==> config.mk <==
export PLATFORM = asap7
export DESIGN_NAME = dca_matrix_mac_mmiox_control
export DESIGN_NICKNAME = d
export VERILOG_FILES = /design/src/rtl/dca_matrix_mac_mmiox_control.sv
export SDC_FILE = /design/constraint.sdc
export NUM_CORES = 1
export LEC_CHECK = 0
export ABC_AREA = 1
export BUFFER_PORTS_ARGS = -buffer_cell BUFx2_ASAP7_75t_R
export CORE_MARGIN = 1
export CORE_UTILIZATION = 42
export CORNER = WC
export DETAILED_ROUTE_END_ITERATION = 10
export SETUP_SLACK_MARGIN = 40.0
export SYNTH_ARGS = -nofsm -noshare
export SYNTH_HDL_FRONTEND = slang
export SYNTH_SLANG_ARGS = --single-unit
==> constraint.sdc <==
# times in ps, capacitances in fF
create_clock -name clk -period 1194 [get_ports clk]
set_input_delay 119.4 -clock clk [delete_from_list [all_inputs] [get_ports clk]]
set_output_delay 119.4 -clock clk [all_outputs]
set_load 3 [all_outputs]
==> src/rtl/dca_matrix_mac_mmiox_control.sv <==
// Register-mapped control front end for the matrix MAC MMIOX core: instruction
// packing/queueing, log queueing, clear handshake, config/status and finish counting.

module dca_matrix_mac_mmiox_control_fifo #(
  parameter int W     = 32,
  parameter int DEPTH = 4
) (
  input  logic                       clk,
  input  logic                       rstnn,
  input  logic                       flush,
  input  logic                       push,
  input  logic                       pop,
  input  logic [W-1:0]               wdata,
  output logic [W-1:0]               rdata,
  output logic [$clog2(DEPTH):0]     count,
  output logic                       full,
  output logic                       empty
);
  localparam int AW = $clog2(DEPTH);

  logic [W-1:0]  mem [DEPTH];
  logic [AW-1:0] wptr, rptr;
  logic          do_push, do_pop;

  // Fullness is judged at the start of the cycle: a same-cycle pop does not make room.
  assign full    = (count == (AW+1)'(DEPTH));
  assign empty   = (count == '0);
  assign do_push = push && !full;
  assign do_pop  = pop && !empty;
  assign rdata   = mem[rptr];

  always_ff @(posedge clk) begin
    if (do_push) mem[wptr] <= wdata;
  end

  always_ff @(posedge clk or negedge rstnn) begin
    if (!rstnn) begin
      wptr  <= '0;
      rptr  <= '0;
      count <= '0;
    end else if (flush) begin
      wptr  <= '0;
      rptr  <= '0;
      count <= '0;
    end else begin
      if (do_push) wptr <= wptr + 1'b1;
      if (do_pop)  rptr <= rptr + 1'b1;
      case ({do_push, do_pop})
        2'b10:   count <= count + 1'b1;
        2'b01:   count <= count - 1'b1;
        default: count <= count;
      endcase
    end
  end
endmodule

module dca_matrix_mac_mmiox_control #(
  parameter int BW_INST    = 128,
  parameter int BW_LOG     = 32,
  parameter int BW_STATUS  = 32,
  parameter int INST_DEPTH = 4,
  parameter int LOG_DEPTH  = 4
) (
  input  logic                 clk,
  input  logic                 rstnn,
  input  logic                 reg_sel,
  input  logic                 reg_write,
  input  logic [4:0]           reg_addr,
  input  logic [31:0]          reg_wdata,
  output logic [31:0]          reg_rdata,
  output logic                 control_rmx_core_config,
  input  logic [BW_STATUS-1:0] control_rmx_core_status,
  output logic                 control_rmx_clear_request,
  input  logic                 control_rmx_clear_finish,
  output logic                 control_rmx_log_fifo_wready,
  input  logic                 control_rmx_log_fifo_wrequest,
  input  logic [BW_LOG-1:0]    control_rmx_log_fifo_wdata,
  output logic                 control_rmx_inst_fifo_rready,
  output logic [BW_INST-1:0]   control_rmx_inst_fifo_rdata,
  input  logic                 control_rmx_inst_fifo_rrequest,
  input  logic                 control_rmx_operation_finish
);
  localparam int INST_WORDS = BW_INST / 32;
  localparam int WCW        = (INST_WORDS > 1) ? $clog2(INST_WORDS) : 1;
  localparam int IAW        = $clog2(INST_DEPTH);
  localparam int LAW        = $clog2(LOG_DEPTH);
  localparam logic [WCW-1:0] LAST_W = WCW'(INST_WORDS - 1);

  localparam logic [2:0] A_CONFIG = 3'd0, A_STATUS = 3'd1, A_CLEAR = 3'd2, A_INST_DATA = 3'd3,
                         A_INST_LEVEL = 3'd4, A_LOG_DATA = 3'd5, A_LOG_LEVEL = 3'd6,
                         A_FINISH_CNT = 3'd7;

  typedef enum logic {IDLE, REQ} clr_state_t;
  clr_state_t state;

  logic [2:0]                   addr;
  logic                         acc_wr, acc_rd, clear_start, busy;
  logic [WCW-1:0]               wcnt;
  logic                         overflow;
  logic [INST_WORDS-1:0][31:0]  stage, inst_word;
  logic                         inst_wr, inst_last;
  logic [IAW:0]                 inst_count;
  logic                         inst_full, inst_empty;
  logic [BW_LOG-1:0]            log_rdata;
  logic [LAW:0]                 log_count;
  logic                         log_full, log_empty;
  logic [31:0]                  finish_cnt;
  logic                         unused_addr_bits;

  assign unused_addr_bits = ^reg_addr[1:0];
  assign addr        = reg_addr[4:2];
  assign acc_wr      = reg_sel && reg_write;
  assign acc_rd      = reg_sel && !reg_write;
  assign busy        = (state == REQ);
  assign clear_start = !busy && acc_wr && (addr == A_CLEAR) && reg_wdata[0];
  assign inst_wr     = !busy && acc_wr && (addr == A_INST_DATA);
  assign inst_last   = inst_wr && (wcnt == LAST_W);

  // The completing word goes straight into the pushed instruction, not via the staging slot.
  always_comb begin
    inst_word = stage;
    inst_word[INST_WORDS-1] = reg_wdata;
  end

  assign control_rmx_inst_fifo_rready = !inst_empty && !busy;
  assign control_rmx_log_fifo_wready  = !log_full && !busy;

  dca_matrix_mac_mmiox_control_fifo #(.W(BW_INST), .DEPTH(INST_DEPTH)) u_inst_fifo (
    .clk   (clk),
    .rstnn (rstnn),
    .flush (clear_start),
    .push  (inst_last),
    .pop   (control_rmx_inst_fifo_rrequest && control_rmx_inst_fifo_rready),
    .wdata (inst_word),
    .rdata (control_rmx_inst_fifo_rdata),
    .count (inst_count),
    .full  (inst_full),
    .empty (inst_empty)
  );

  dca_matrix_mac_mmiox_control_fifo #(.W(BW_LOG), .DEPTH(LOG_DEPTH)) u_log_fifo (
    .clk   (clk),
    .rstnn (rstnn),
    .flush (clear_start),
    .push  (control_rmx_log_fifo_wrequest && control_rmx_log_fifo_wready),
    .pop   (acc_rd && (addr == A_LOG_DATA)),
    .wdata (control_rmx_log_fifo_wdata),
    .rdata (log_rdata),
    .count (log_count),
    .full  (log_full),
    .empty (log_empty)
  );

  always_ff @(posedge clk or negedge rstnn) begin
    if (!rstnn) begin
      state                     <= IDLE;
      control_rmx_clear_request <= 1'b0;
    end else begin
      case (state)
        IDLE: if (clear_start) begin
          state                     <= REQ;
          control_rmx_clear_request <= 1'b1;
        end
        REQ: if (control_rmx_clear_finish) begin
          state                     <= IDLE;
          control_rmx_clear_request <= 1'b0;
        end
        default: begin
          state                     <= IDLE;
          control_rmx_clear_request <= 1'b0;
        end
      endcase
    end
  end

  always_ff @(posedge clk or negedge rstnn) begin
    if (!rstnn) begin
      wcnt                    <= '0;
      overflow                <= 1'b0;
      stage                   <= '0;
      control_rmx_core_config <= 1'b0;
    end else begin
      if (acc_wr && addr == A_CONFIG) control_rmx_core_config <= reg_wdata[0];
      if (clear_start) begin
        wcnt     <= '0;
        overflow <= 1'b0;
      end else begin
        if (inst_wr) begin
          stage[wcnt] <= reg_wdata;
          wcnt        <= inst_last ? '0 : wcnt + 1'b1;
        end
        if (acc_wr && addr == A_INST_LEVEL) overflow <= 1'b0;
        else if (inst_last && inst_full)    overflow <= 1'b1;
      end
    end
  end

  // A clearing write that coincides with a pulse counts that pulse.
  always_ff @(posedge clk or negedge rstnn) begin
    if (!rstnn)                             finish_cnt <= '0;
    else if (acc_wr && addr == A_FINISH_CNT) finish_cnt <= {31'd0, control_rmx_operation_finish};
    else if (control_rmx_operation_finish)   finish_cnt <= finish_cnt + 1'b1;
  end

  always_ff @(posedge clk or negedge rstnn) begin
    if (!rstnn) reg_rdata <= '0;
    else if (acc_rd) begin
      case (addr)
        A_CONFIG:     reg_rdata <= {31'd0, control_rmx_core_config};
        A_STATUS:     reg_rdata <= 32'(control_rmx_core_status);
        A_CLEAR:      reg_rdata <= {31'd0, busy};
        A_INST_LEVEL: reg_rdata <= {inst_full, overflow, 6'd0, 8'(wcnt), 16'(inst_count)};
        A_LOG_DATA:   reg_rdata <= log_empty ? 32'd0 : 32'(log_rdata);
        A_LOG_LEVEL:  reg_rdata <= {log_full, 15'd0, 16'(log_count)};
        A_FINISH_CNT: reg_rdata <= finish_cnt;
        default:      reg_rdata <= 32'd0;
      endcase
    end
  end
endmodule

-- After elaboration in Yosys (flattened, before gate mapping)
Memories as Yosys holds them, arrays and structs flattened.
Index checks and enable logic that the tools add are counted.
- eq/ne operators: 16
- $add $sub $neg: 10
- mux-type cells: 35
- $lt $le $gt $ge: 2
- bitwise gates (word level): 2
- reduce and logical (&&, ||, !) cells: 41
- operators with widths (cell ; number):
    case mux 32 bit (7 select lines) ; 1
    bitwise mux 128 bit ; 1
    two-way mux 32 bit ; 4
    demux 32 bit (select 2 bit) ; 1
    adder 32 x 1 -> 32 bit (second input constant) ; 1
    two-way mux 2 bit ; 11
    logical AND 1 bit ; 21
    equality test 3 bit (second input constant) ; 6
    case mux 3 bit (2 select lines) ; 2
    nonzero test 2 bit ; 6
    two-way mux 1 bit ; 11
    adder 2 x 1 -> 2 bit (second input constant) ; 5
    zero test 3 bit ; 3
    nonzero test 3 bit ; 3
    adder 3 x 1 -> 3 bit (second input constant) ; 2
    equality test 2 bit (second input constant) ; 3
    equality test 3 x 2 -> 1 bit (second input constant) ; 2
    zero test 1 bit ; 6
    two-way mux 3 bit ; 2
    subtractor 3 x 1 -> 3 bit (second input constant) ; 2
    equality test 2 x 1 -> 1 bit (second input constant) ; 2
    inequality test 2 bit (second input constant) ; 2
    case mux 1 bit (2 select lines) ; 2
    AND reduction 2 bit ; 2
    4 further kinds ; 5
- logic and storage cells: 125
- register bits: 212
- memories: 2
- output and inout bits: 164
- input bits: 109
- memory bits (writable): 640
- memories (name ; depth ; bits a word ; read ports ; clocked after Yosys merged registers in ; write ports ; RTL line ; text):
    u_inst_fifo.mem ; 4 ; 128 ; 1 ; 0 ; 1 ; 21 ; logic [W-1:0] mem [DEPTH];
    u_log_fifo.mem ; 4 ; 32 ; 1 ; 0 ; 1 ; 21 ;

-- Depth between registers and ports, before layout
Gate-level depths: netlist (run 1).
- depth in word-level cells: 8
- mapped depth: 10
- depth with buffers taken out: 9

-- Hierarchy
A second synthesis (run 1) with hierarchy kept.
- cell total of the unflattened synthesis: 4029
- area total of the unflattened synthesis: 544.811 um^2
- by module, submodules not included (module ; area each (um^2) ; sequential area each (um^2) ; cells each ; instances):
    dca_matrix_mac_mmiox_control_fifo at u_inst_fifo ; 324.565 ; 151.953 ; 2433 ; 1
    dca_matrix_mac_mmiox_control ; 134.238 ; 62.927 ; 945 ; 1
    dca_matrix_mac_mmiox_control_fifo at u_log_fifo ; 86.007 ; 39.978 ; 651 ; 1

-- Worst setup path before layout (run 1)
No wires, ideal clock.
- path type: register to output
- start point: register u_inst_fifo.rptr[1]
- end point: output control_rmx_inst_fifo_rdata[69]
- cell stages (with the launch flop): 8
- arrival: 359.6 ps
- path slack: 715.0 ps
- path buffers: 3
- required time: 1074.6 ps
- path through: DFFASRHQNx1 > BUFx2 > INVx1 > BUFx2 > BUFx2 > AO21x1 > AO21x1 > NAND2x1
- word-level cells in the longest chain between the ends: 1
- RTL lines (element ; RTL line ; text):
    start: declaration ; 22 ; logic [AW-1:0] wptr, rptr;
    start signal: assignment ; 47 ; if (do_pop) rptr <= rptr + 1'b1;
    memory (4 x 128 bit) ; n/a ;
    end: declaration ; 79 ; output logic [BW_INST-1:0] control_rmx_inst_fifo_rdata,
Every way passes these cells.

-- Worst setup path after layout (run 1)
- start point: register u_inst_fifo.rptr[0]
- end point: output control_rmx_inst_fifo_rdata[15]
The elaborated chain is that of the path after synthesis.

==> impl_metrics.ini, run 1 <==
[sta]
worst_slack_ps = 284.2
clock.fmax_mhz = 1099
fin_skew_ps = 16.50
finalCritPeriodShare_pct = 76.20
rsz0062_at_grt = false
finalSetupViolCount = 0
fin_crit_ps = 909.8
slew_violations = 0
worst_pin_slew_ps = 281.5
hold_viol = 0
slew_headroom_pct = 12.04
setup_tns_ps = 0

[clocking]
insertion_delay_ps = 152
cts-htree-levels = 2
cts.sinks = 820
cts-root-buf = BUFx8
cts_setup_buffers = 0
clk_path_buf_depth = 3
clk_pin_slew_worst_paths_ps = 23
cts_tree = done
cts_buffers = 47

[floorplanning]
coreArea_um2 = 1257
num_rows = 131
io_pins = 273
start_util_pct = 42.26
die_y_um = 37.56
die_x_um = 37.56
dieArea_um2 = 1411

[detailed_routing]
drc_errors = 0
vias_per_cell = 7.594
drt_iter0_drc = 758
antenna_left = 0
vias = 34790
drt-pass1-iter-count = 5
wl_per_cell_um = 2.673
wl_mm = 12.25

[placement]
io_buffer_count = 270
dp_slack_ps = 438.6
dp_cells = 4460
gp_congestion = 0.5593
hpwl_mm = 7.546

[logic_synthesis]
syn_area_per_cell_um2 = 0.1351
netlist.area_leader.share_pct = 35.13
synth.area.top_cells = DFFHQNx1 (35%), AO21x1 (19%), DFFASRHQNx1 (13%), NOR2x1 (11%), NAND2x1 (5.0%)
seq_area_frac_synth_pct = 47.98
synthDistinctLibCells = 42
syn_inst = 3933
synth-seq-cells = 820
synth_top_cell_by_area = DFFHQNx1
synth_area_um2 = 531.2
synthArstFlopShare_pct = 21.95
ys.flop_type = DFFHQNx1
synth_warnings = 1

[critical_path]
regToRegSetupSlack_ps = 486
start_kind = register
crit_type = reg2out
cp-end-kind = output pin
worstPathMaxFanout = 53
required_ps = 1075
arrival_ps = 790
worstPathCellList = INVx4 > BUFx2 > AO21x1 > AO21x1 > NAND2x1 > BUFx2
cp_slowest_cell = DFFASRHQNx1
slowest_delay_ps = 186

[finish]
final_cells = 4581
fin_nets = 4324
synthToLayoutAreaGrowth_pct = 7.359
final_cell_mix = AO21x1 (1,169), NOR2x1 (651), DFFHQNx1 (640)
diodes = 0
final_util_pct = 45.37
drive_gt1_share_pct = 18.13
layout.cells.most_common = AO21x1

[flow_run]
max-cap-violations = 0

[power]
total_power_mw = 2.230
powerDensity_nw_per_um2 = 3910
leakage_nw = 6315
ir_drop_uv = 1348

[global_route]
grt_pass1_vias = 30620
grt_first_pass_wirelength_mm = 18.03
grt_overflow = 0
grt_start_max_net_pins = 86
grt_use_total_pct = 10.19

[worst_hold_path]
hold_class = in2async

[status]
status = finished, final reports clean
-- kinds of logic after synthesis --
| family | synth area share (%) |
|---|---|
| AO/OA/AOI/OAI | 27.34 |
| AND/OR/NAND/NOR | 18.03 |
| flip-flops | 47.98 |
| buffers and inverters | 6.640 |
| other | 0.008235 |
-- flip-flops by register name (all words and copies together), names as in the netlist, 2 cells and up --
name and flops:
u_inst_fifo.mem 512, u_log_fifo.mem 128, inst_word 96, finish_cnt 32
reg_rdata 32, u_inst_fifo.count 3, u_log_fifo.count 3, u_inst_fifo.rptr 2
u_inst_fifo.wptr 2, u_log_fifo.rptr 2, u_log_fifo.wptr 2, wcnt 2
-- where the power goes --
group          leakage, nW  total (mW)  internal, mW  switching (mW)
Clock                  438       0.503         0.276           0.226
Combinational         3320       0.853         0.393           0.457
Sequential            2560       0.873         0.795          0.0762
Total                 6310        2.23          1.46           0.760
-- metal layers --
layer  wire length (um)  global-route usage [%]
M2                 4930                   24.29
M4                 1013                   2.422
M7                    7                       0
M3                 5980                   21.04
M5                  314                   1.900
M6                    0                       0
-- worst max-delay path, delay by kind of cell, from the launching register on --
kind / cells / cell delay [ps]
simple gates: 1 / 26
buf+inv: 3 / 297
compound gates: 2 / 97
flops: 1 / 186
-- cell usage after synthesis (21+ instances only) --
cell type       n
AND2x2         24
AND3x1         38
AO21x1       1169
AO21x2        110
AO221x1        21
AOI21x1        32
BUFx2         188
BUFx3          37
BUFx6f         48
DFFASRHQNx1   180
DFFHQNx1      640
INVx1         200
NAND2x1       302
NOR2x1        651
OA21x2        146
-- final timing paths --
path / start / end / cells past startpoint
worst max-delay path: u_inst_fifo.rptr[0] / control_rmx_inst_fifo_rdata[15] / 6
worst max register to register: wcnt[0] / u_inst_fifo.mem[3][65] / 9
max in group asynchronous: rstnn / inst_word[27] / 3
min in group clk: control_rmx_clear_finish / busy / 3
worst min-delay path: rstnn / finish_cnt[10] / 2
worst min register to register: reg_rdata[0] / reg_rdata[0] / 1
-- timing repair --
action,in CTS,in global routing
gates resized for setup,0,0
endpoints found under the hold margin,175,12
hold buffers,31,3
setup endpoints to repair,0,0
-- stage by stage --
| step | hold WS (ps) | area, um^2 |
|---|---|---|
| 5_1_grt | 3.750 | 570.3 |
| 3_3_place_gp | 83.77 | 546.8 |
| 2_1_floorplan | 80.16 | 539.0 |
| 6_report | 10.56 | 570.3 |
| 3_5_place_dp | 83.33 | 546.8 |
| 4_1_cts | 0.07744 | 570.0 |
-- cell type report --
| cell class | count | area (um^2) |
|---|---|---|
| clock buffers | 79 | 19.97 |
| tie cells | 180 | 7.873 |
| repair buffers | 347 | 26.81 |
| fillers | 6385 | 686.5 |
| clock inverters | 8 | 1.021 |
| well taps | 328 | 9.564 |
| flip-flops and latches | 820 | 254.9 |
| inverters | 204 | 9.156 |
| multi-input cells | 2615 | 241.0 |
Power figures use the tool's default switching activity.
==> inputs of run 2 (changes only) <==
==> constraint.sdc (replaced) <==
# times in ps, capacitances in fF
create_clock -name clk -period 750 [get_ports clk]
set_input_delay 75 -clock clk [delete_from_list [all_inputs] [get_ports clk]]
set_output_delay 75 -clock clk [all_outputs]
set_load 3 [all_outputs]
==> run 2 against run 1 <==
Via count up 2.1%. Non-clock buffer count up 154. Worst setup slack worse by 220 ps. Critical path type unchanged.
==> impl_metrics.ini, run 2 (synthesized netlist as in run 1, its figures left out) <==
[floorplanning]
num_rows = 131
io_pins = 273
start_util_pct = 42.26
die_y_um = 37.56
die_x_um = 37.56
coreArea_um2 = 1257
dieArea_um2 = 1411

[global_route]
grt_use_total_pct = 10.27
grt_first_pass_wirelength_mm = 18.24
grt_pass1_vias = 31340
grt_overflow = 0
grt_start_max_net_pins = 92

[sta]
finalCritPeriodShare_pct = 90.78
finalSetupViolCount = 0
worst_pin_slew_ps = 260.3
hold_viol = 0
fin_crit_ps = 680.8
fin_skew_ps = 17.99
rsz0062_at_grt = false
slew_violations = 0
setup_tns_ps = 0
clock.fmax_mhz = 1469
slew_headroom_pct = 18.66
holdWs_ps = 11.63

[detailed_routing]
vias = 35530
drt-pass1-iter-count = 4
wl_per_cell_um = 2.603
drc_errors = 0
wl_mm = 12.33
vias_per_cell = 7.501
drt_iter0_drc = 772
antenna_left = 0

[placement]
io_buffer_count = 270
gp_congestion = 0.5669
hpwl_mm = 7.861

[power]
p_int_mw = 2.333
ir_drop_uv = 2452
comb_power_share_pct = 38.8
pwr-share-clk_pct = 22.4
p_switching_mw = 1.223
powerDensity_nw_per_um2 = 6104
switching_share_pct = 34.33
leakage_nw = 6556
pwr-share-seq_pct = 38.9

[critical_path]
worstPathMaxFanout = 83
crit_type = reg2out
cpLargestDelayFamily = buffers and inverters
required_ps = 675
timing.rr.end = u_inst_fifo.mem[2][26]
startpoint = u_inst_fifo.rptr[0]
arrival_ps = 606
rr_worst_depth = 9
critPathBufInv = 3
slowest_delay_ps = 109
worstPathCellList = BUFx2 > BUFx6f > AO21x1 > AO21x1 > NAND2x1 > BUFx2
cp-end-kind = output pin
regToRegSetupSlack_ps = 125
start_kind = register
cp_slowest_cell = DFFASRHQNx1
r2r-start = wcnt[0]

[worst_hold_path]
worstHoldEndpoint = inst_word[71]
hold_class = in2reg
holdPathStages = 3
min-delay-start = reg_wdata[7]

[status]
status = finished, final reports clean

[clocking]
cts-root-buf = BUFx8
cts_tree = done
cts_buffers = 48
cts.sinks = 820
insertion_delay_ps = 152
clk_path_buf_depth = 3
cts-htree-levels = 2
clk_pin_slew_worst_paths_ps = 24

[finish]
layout.cells.most_common = AO21x1
final_cell_mix = AO21x1 (1,169), NOR2x1 (651), DFFHQNx1 (640)
drive_gt1_share_pct = 21.03
largest_reg_flops = 512
synthToLayoutAreaGrowth_pct = 9.862
top_register = u_inst_fifo.mem
diodes = 0
fin_nets = 4479

[flow_run]
max-cap-violations = 0
run 2: changes by cell type in the layout (fill, tap and decap cells not counted), sizes merged:
cell     previous run  this run
BUF               426       581
CKINVDC             1         4
INV               211       209
run 2: how the worst max path moves through the flow:
stage	end	slack, ps	depth (start not counted)
3_5_place_dp	u_inst_fifo.mem[3][32]	144	9
2_1_floorplan	u_inst_fifo.mem[1][16]	283	10
5_1_grt	control_rmx_inst_fifo_rdata[80]	48	6
3_3_place_gp	u_inst_fifo.mem[2][26]	153	9
6_report	control_rmx_inst_fifo_rdata[107]	69	6
4_1_cts	control_rmx_inst_fifo_rdata[114]	39	6
run 2: power groups by stage:
stage	Clock (mW)	Combinational, mW	Sequential, mW
2_1_floorplan	0	1.13	1.40
3_3_place_gp	0	1.38	1.42
3_5_place_dp	0	1.38	1.42
4_1_cts	0.808	1.39	1.39
5_1_grt	0.837	1.46	1.39
6_report	0.797	1.38	1.38
run 2: metrics by stage:
stage / setup slack, ps / power (mW) / util (%) / cells / cell area (um^2)
floorplan: 282.6 / 2.526 / - / 4112 / 539.0
global placement: 152.8 / 2.794 / 43.87 / 4504 / 551.3
detailed placement: 143.6 / 2.796 / 43.87 / 4504 / 551.3
CTS: 39.18 / 3.587 / 46.39 / 4731 / 583.0
global route: 47.75 / 3.690 / 46.43 / 4737 / 583.6
finish: 69.17 / 3.562 / 46.43 / 4737 / 583.6
run 2: layout make-up:
cell class,count,area [um^2]
Timing Repair Buffer,501,39.63
Tap cell,328,9.564
Clock inverter,9,1.983
Multi-Input combinational cell,2615,241.0
Inverter,204,9.156
Sequential cell,820,254.9
Tie cell,180,7.873
Fill cell,6357,673.2
Clock buffer,80,19.49
run 2: routing by layer:
layer | vias to the layer above | global-route usage, % | wire length, um
M7 | - | 0 | 0
M4 | 229 | 2.563 | 1078
M3 | 1630 | 21.08 | 6013
M6 | 0 | 0 | 0
M5 | 0 | 1.541 | 257
M2 | 19910 | 24.87 | 4983
M1 | 13770 | - | -
run 2: worst reg2reg max path: stages (launching register included):
cell	delay, ps
DFFASRHQNx1	113
INVx1	53
NAND2x1	38
NOR3x2	32
NAND2x2	28
INVx2	21
AND3x4	122
BUFx5	130
NOR2x1	40
AO21x1	36
run 2: what timing repair did:
item / CTS / global route
hold endpoints to repair: 437 / 8
pin swaps: 0 / 0
endpoints found under the setup margin: 112 / 73
setup buffers: 0 / 0
hold buffers: 138 / 6
==> inputs of run 3 (changes only) <==
--- a/config.mk
+++ b/config.mk
@@ -5,7 +5,7 @@
 export SDC_FILE = /design/constraint.sdc
 export NUM_CORES = 1
 export LEC_CHECK = 0
-export ABC_AREA = 1
+export ABC_AREA = 0
 export BUFFER_PORTS_ARGS = -buffer_cell BUFx2_ASAP7_75t_R
 export CORE_MARGIN = 1
 export CORE_UTILIZATION = 42
==> run 3 against run 2 <==
Synthesized area up 4.4%. Die area up 4.2%. Sequential cell count unchanged.
==> impl_metrics.ini, run 3 <==
[logic_synthesis]
synthTopCellsByCount = DFFHQNx1 (640), AO21x1 (457), INVx1 (404), NAND2x1 (403), NOR2x1 (331)
synthArstFlopShare_pct = 21.95
synthDistinctLibCells = 33
synth-seq-cells = 820
synth_compound_area_share_pct = 25.30
synth-xor-area-share_pct = 0.8386
synth_top_cell_by_area = DFFHQNx1
seq_area_frac_synth_pct = 45.95
synth.area.top_cells = DFFHQNx1 (34%), DFFASRHQNx1 (12%), AO21x1 (7.2%), NAND2x1 (6.4%), AOI21x1 (6.0%)
synthAdderAreaFrac_pct = 0
ys.flop_type = DFFHQNx1
synthSimpleGateAreaFrac_pct = 18.57
synth_area_um2 = 554.6
synth_comb_area_leader = compound AO/OA/AOI/OAI gates
syn_area_per_cell_um2 = 0.1341
netlist.area_leader.share_pct = 33.65
synth_warnings = 1
syn_inst = 4137
synth.most_common_cell = DFFHQNx1

[clocking]
insertion_delay_ps = 156
cts.sinks = 820
cts-root-buf = BUFx8
clk_pin_slew_worst_paths_ps = 27
cts_tree = done
clk_path_buf_depth = 3
cts-htree-levels = 2
cts_buffers = 48

[finish]
drive_gt1_share_pct = 30.40
layout.cells.most_common = DFFHQNx1
final_cell_mix = DFFHQNx1 (640), BUFx2 (474), AO21x1 (457)
stdcell_area_um2 = 601.0
largest_reg_flops = 512
fin_nets = 4602
final_util_pct = 45.78
top_register = u_inst_fifo.mem
synthToLayoutAreaGrowth_pct = 8.370
diodes = 0

[global_route]
grt_first_pass_wirelength_mm = 19.18
grt_start_max_net_pins = 81
grt_use_total_pct = 10.37
grt_overflow = 0
grt_pass1_vias = 32100

[floorplanning]
io_pins = 273
start_util_pct = 42.24
dieArea_um2 = 1470
die_x_um = 38.34
coreArea_um2 = 1313
die_y_um = 38.34
num_rows = 134

[sta]
rsz0062_at_grt = true
slew_violations = 0
clock.fmax_mhz = 1459
setup_tns_ps = 0
worst_pin_slew_ps = 273.4
hold_viol = 0
worst_slack_ps = 64.59
finalSetupViolCount = 0
fin_skew_ps = 20.22
slew_headroom_pct = 14.57
fin_crit_ps = 685.4
finalCritPeriodShare_pct = 91.39

[placement]
gp_congestion = 0.5712
hpwl_mm = 8.181
io_buffer_count = 270
dp_slack_ps = 124.5
place_area_um2 = 566.7

[detailed_routing]
drc_errors = 0
wl_m4_um = 941
wl_m2_mm = 5.182
wl_mm = 12.99
vias = 36610
wl_per_cell_um = 2.668
vias_per_cell = 7.518
drt-pass1-iter-count = 4
antenna_left = 0
detailroute.wirelength.m3_mm = 6.519
drt_iter0_drc = 821

[critical_path]
cp-end-kind = output pin
arrival_ps = 610
start_kind = register
required_ps = 675
crit_type = reg2out
worstPathMaxFanout = 72

[status]
status = finished, final reports clean

[worst_hold_path]
hold_class = in2reg

[power]
powerDensity_nw_per_um2 = 6746
leakage_nw = 6768
ir_drop_uv = 2662

[flow_run]
max-cap-violations = 0
-- run 3: logic make-up (layout without fill, tap and decap cells) --
kind of cell | count (synthesis) | in the layout
AO/OA/AOI/OAI | 1317 | 1317
buffers and inverters | 805 | 1022
XOR/XNOR | 29 | 29
AND/OR/NAND/NOR | 1165 | 1165
other | 1 | 180
flip-flops | 820 | 820
-- run 3: path summary, 6_finish.rpt --
path | from | to | slack [ps] | cells after the start
worst max-delay path | u_inst_fifo.rptr[0] | control_rmx_inst_fifo_rdata[55] | 65 | 4
worst min-delay path | reg_wdata[24] | inst_word[24] | 13 | 3
worst max register to register | wcnt[1] | u_inst_fifo.mem[1][93] | 113 | 6
worst min register to register | inst_word[57] | u_inst_fifo.mem[3][57] | 81 | 1
max in group asynchronous | rstnn | inst_word[75] | 637 | 4
min in group asynchronous | rstnn | inst_word[24] | 16 | 4
-- run 3: worst max-delay path, cell delays in order (launching register included) --
cell	delay (ps)
DFFASRHQNx1	107
BUFx5	106
BUFx6f	118
AO21x1	63
BUFx2	45
-- run 3: cell type report --
| class | count | area [um^2] |
|---|---|---|
| fill | 6661 | 711.9 |
| sequential | 820 | 254.9 |
| multi-input combinational | 2511 | 247.9 |
| timing repair buffer | 528 | 41.07 |
| clock buffer | 74 | 19.51 |
| inverter | 404 | 17.73 |
| tap | 336 | 9.798 |
| tie | 180 | 7.873 |
| clock inverter | 16 | 2.274 |
-- run 3: timing repair --
item / CTS / global route
pin swaps: 0 / 0
endpoints found under the hold margin: 432 / 8
setup endpoints to repair: 72 / 2
setup buffers: 1 / 0
hold buffers: 164 / 4
-- run 3: routing by layer --
layer	track usage (%)	share of wire, %	up-vias
M1	-	-	14030
M2	24.66	40	20730
M3	21.71	50	1603
M4	1.928	7.2	244
M5	2.132	2.7	0
M6	0	0	0
M7	0	0	-
-- run 3: per-stage QoR --
step           hold WS [ps]  power [mW]  instances
2_1_floorplan         46.75       3.006       4316
3_3_place_gp          81.08       3.258       4610
3_5_place_dp          81.08       3.266       4610
4_1_cts             0.05186       4.079       4865
5_1_grt              0.1860       4.198       4869
6_report              13.34       4.054       4869
-- run 3: power by group --
group	internal, mW	leakage, nW	switching, mW
clock network	0.440	448	0.374
registers	1.42	2570	0.250
logic	0.793	3750	0.773
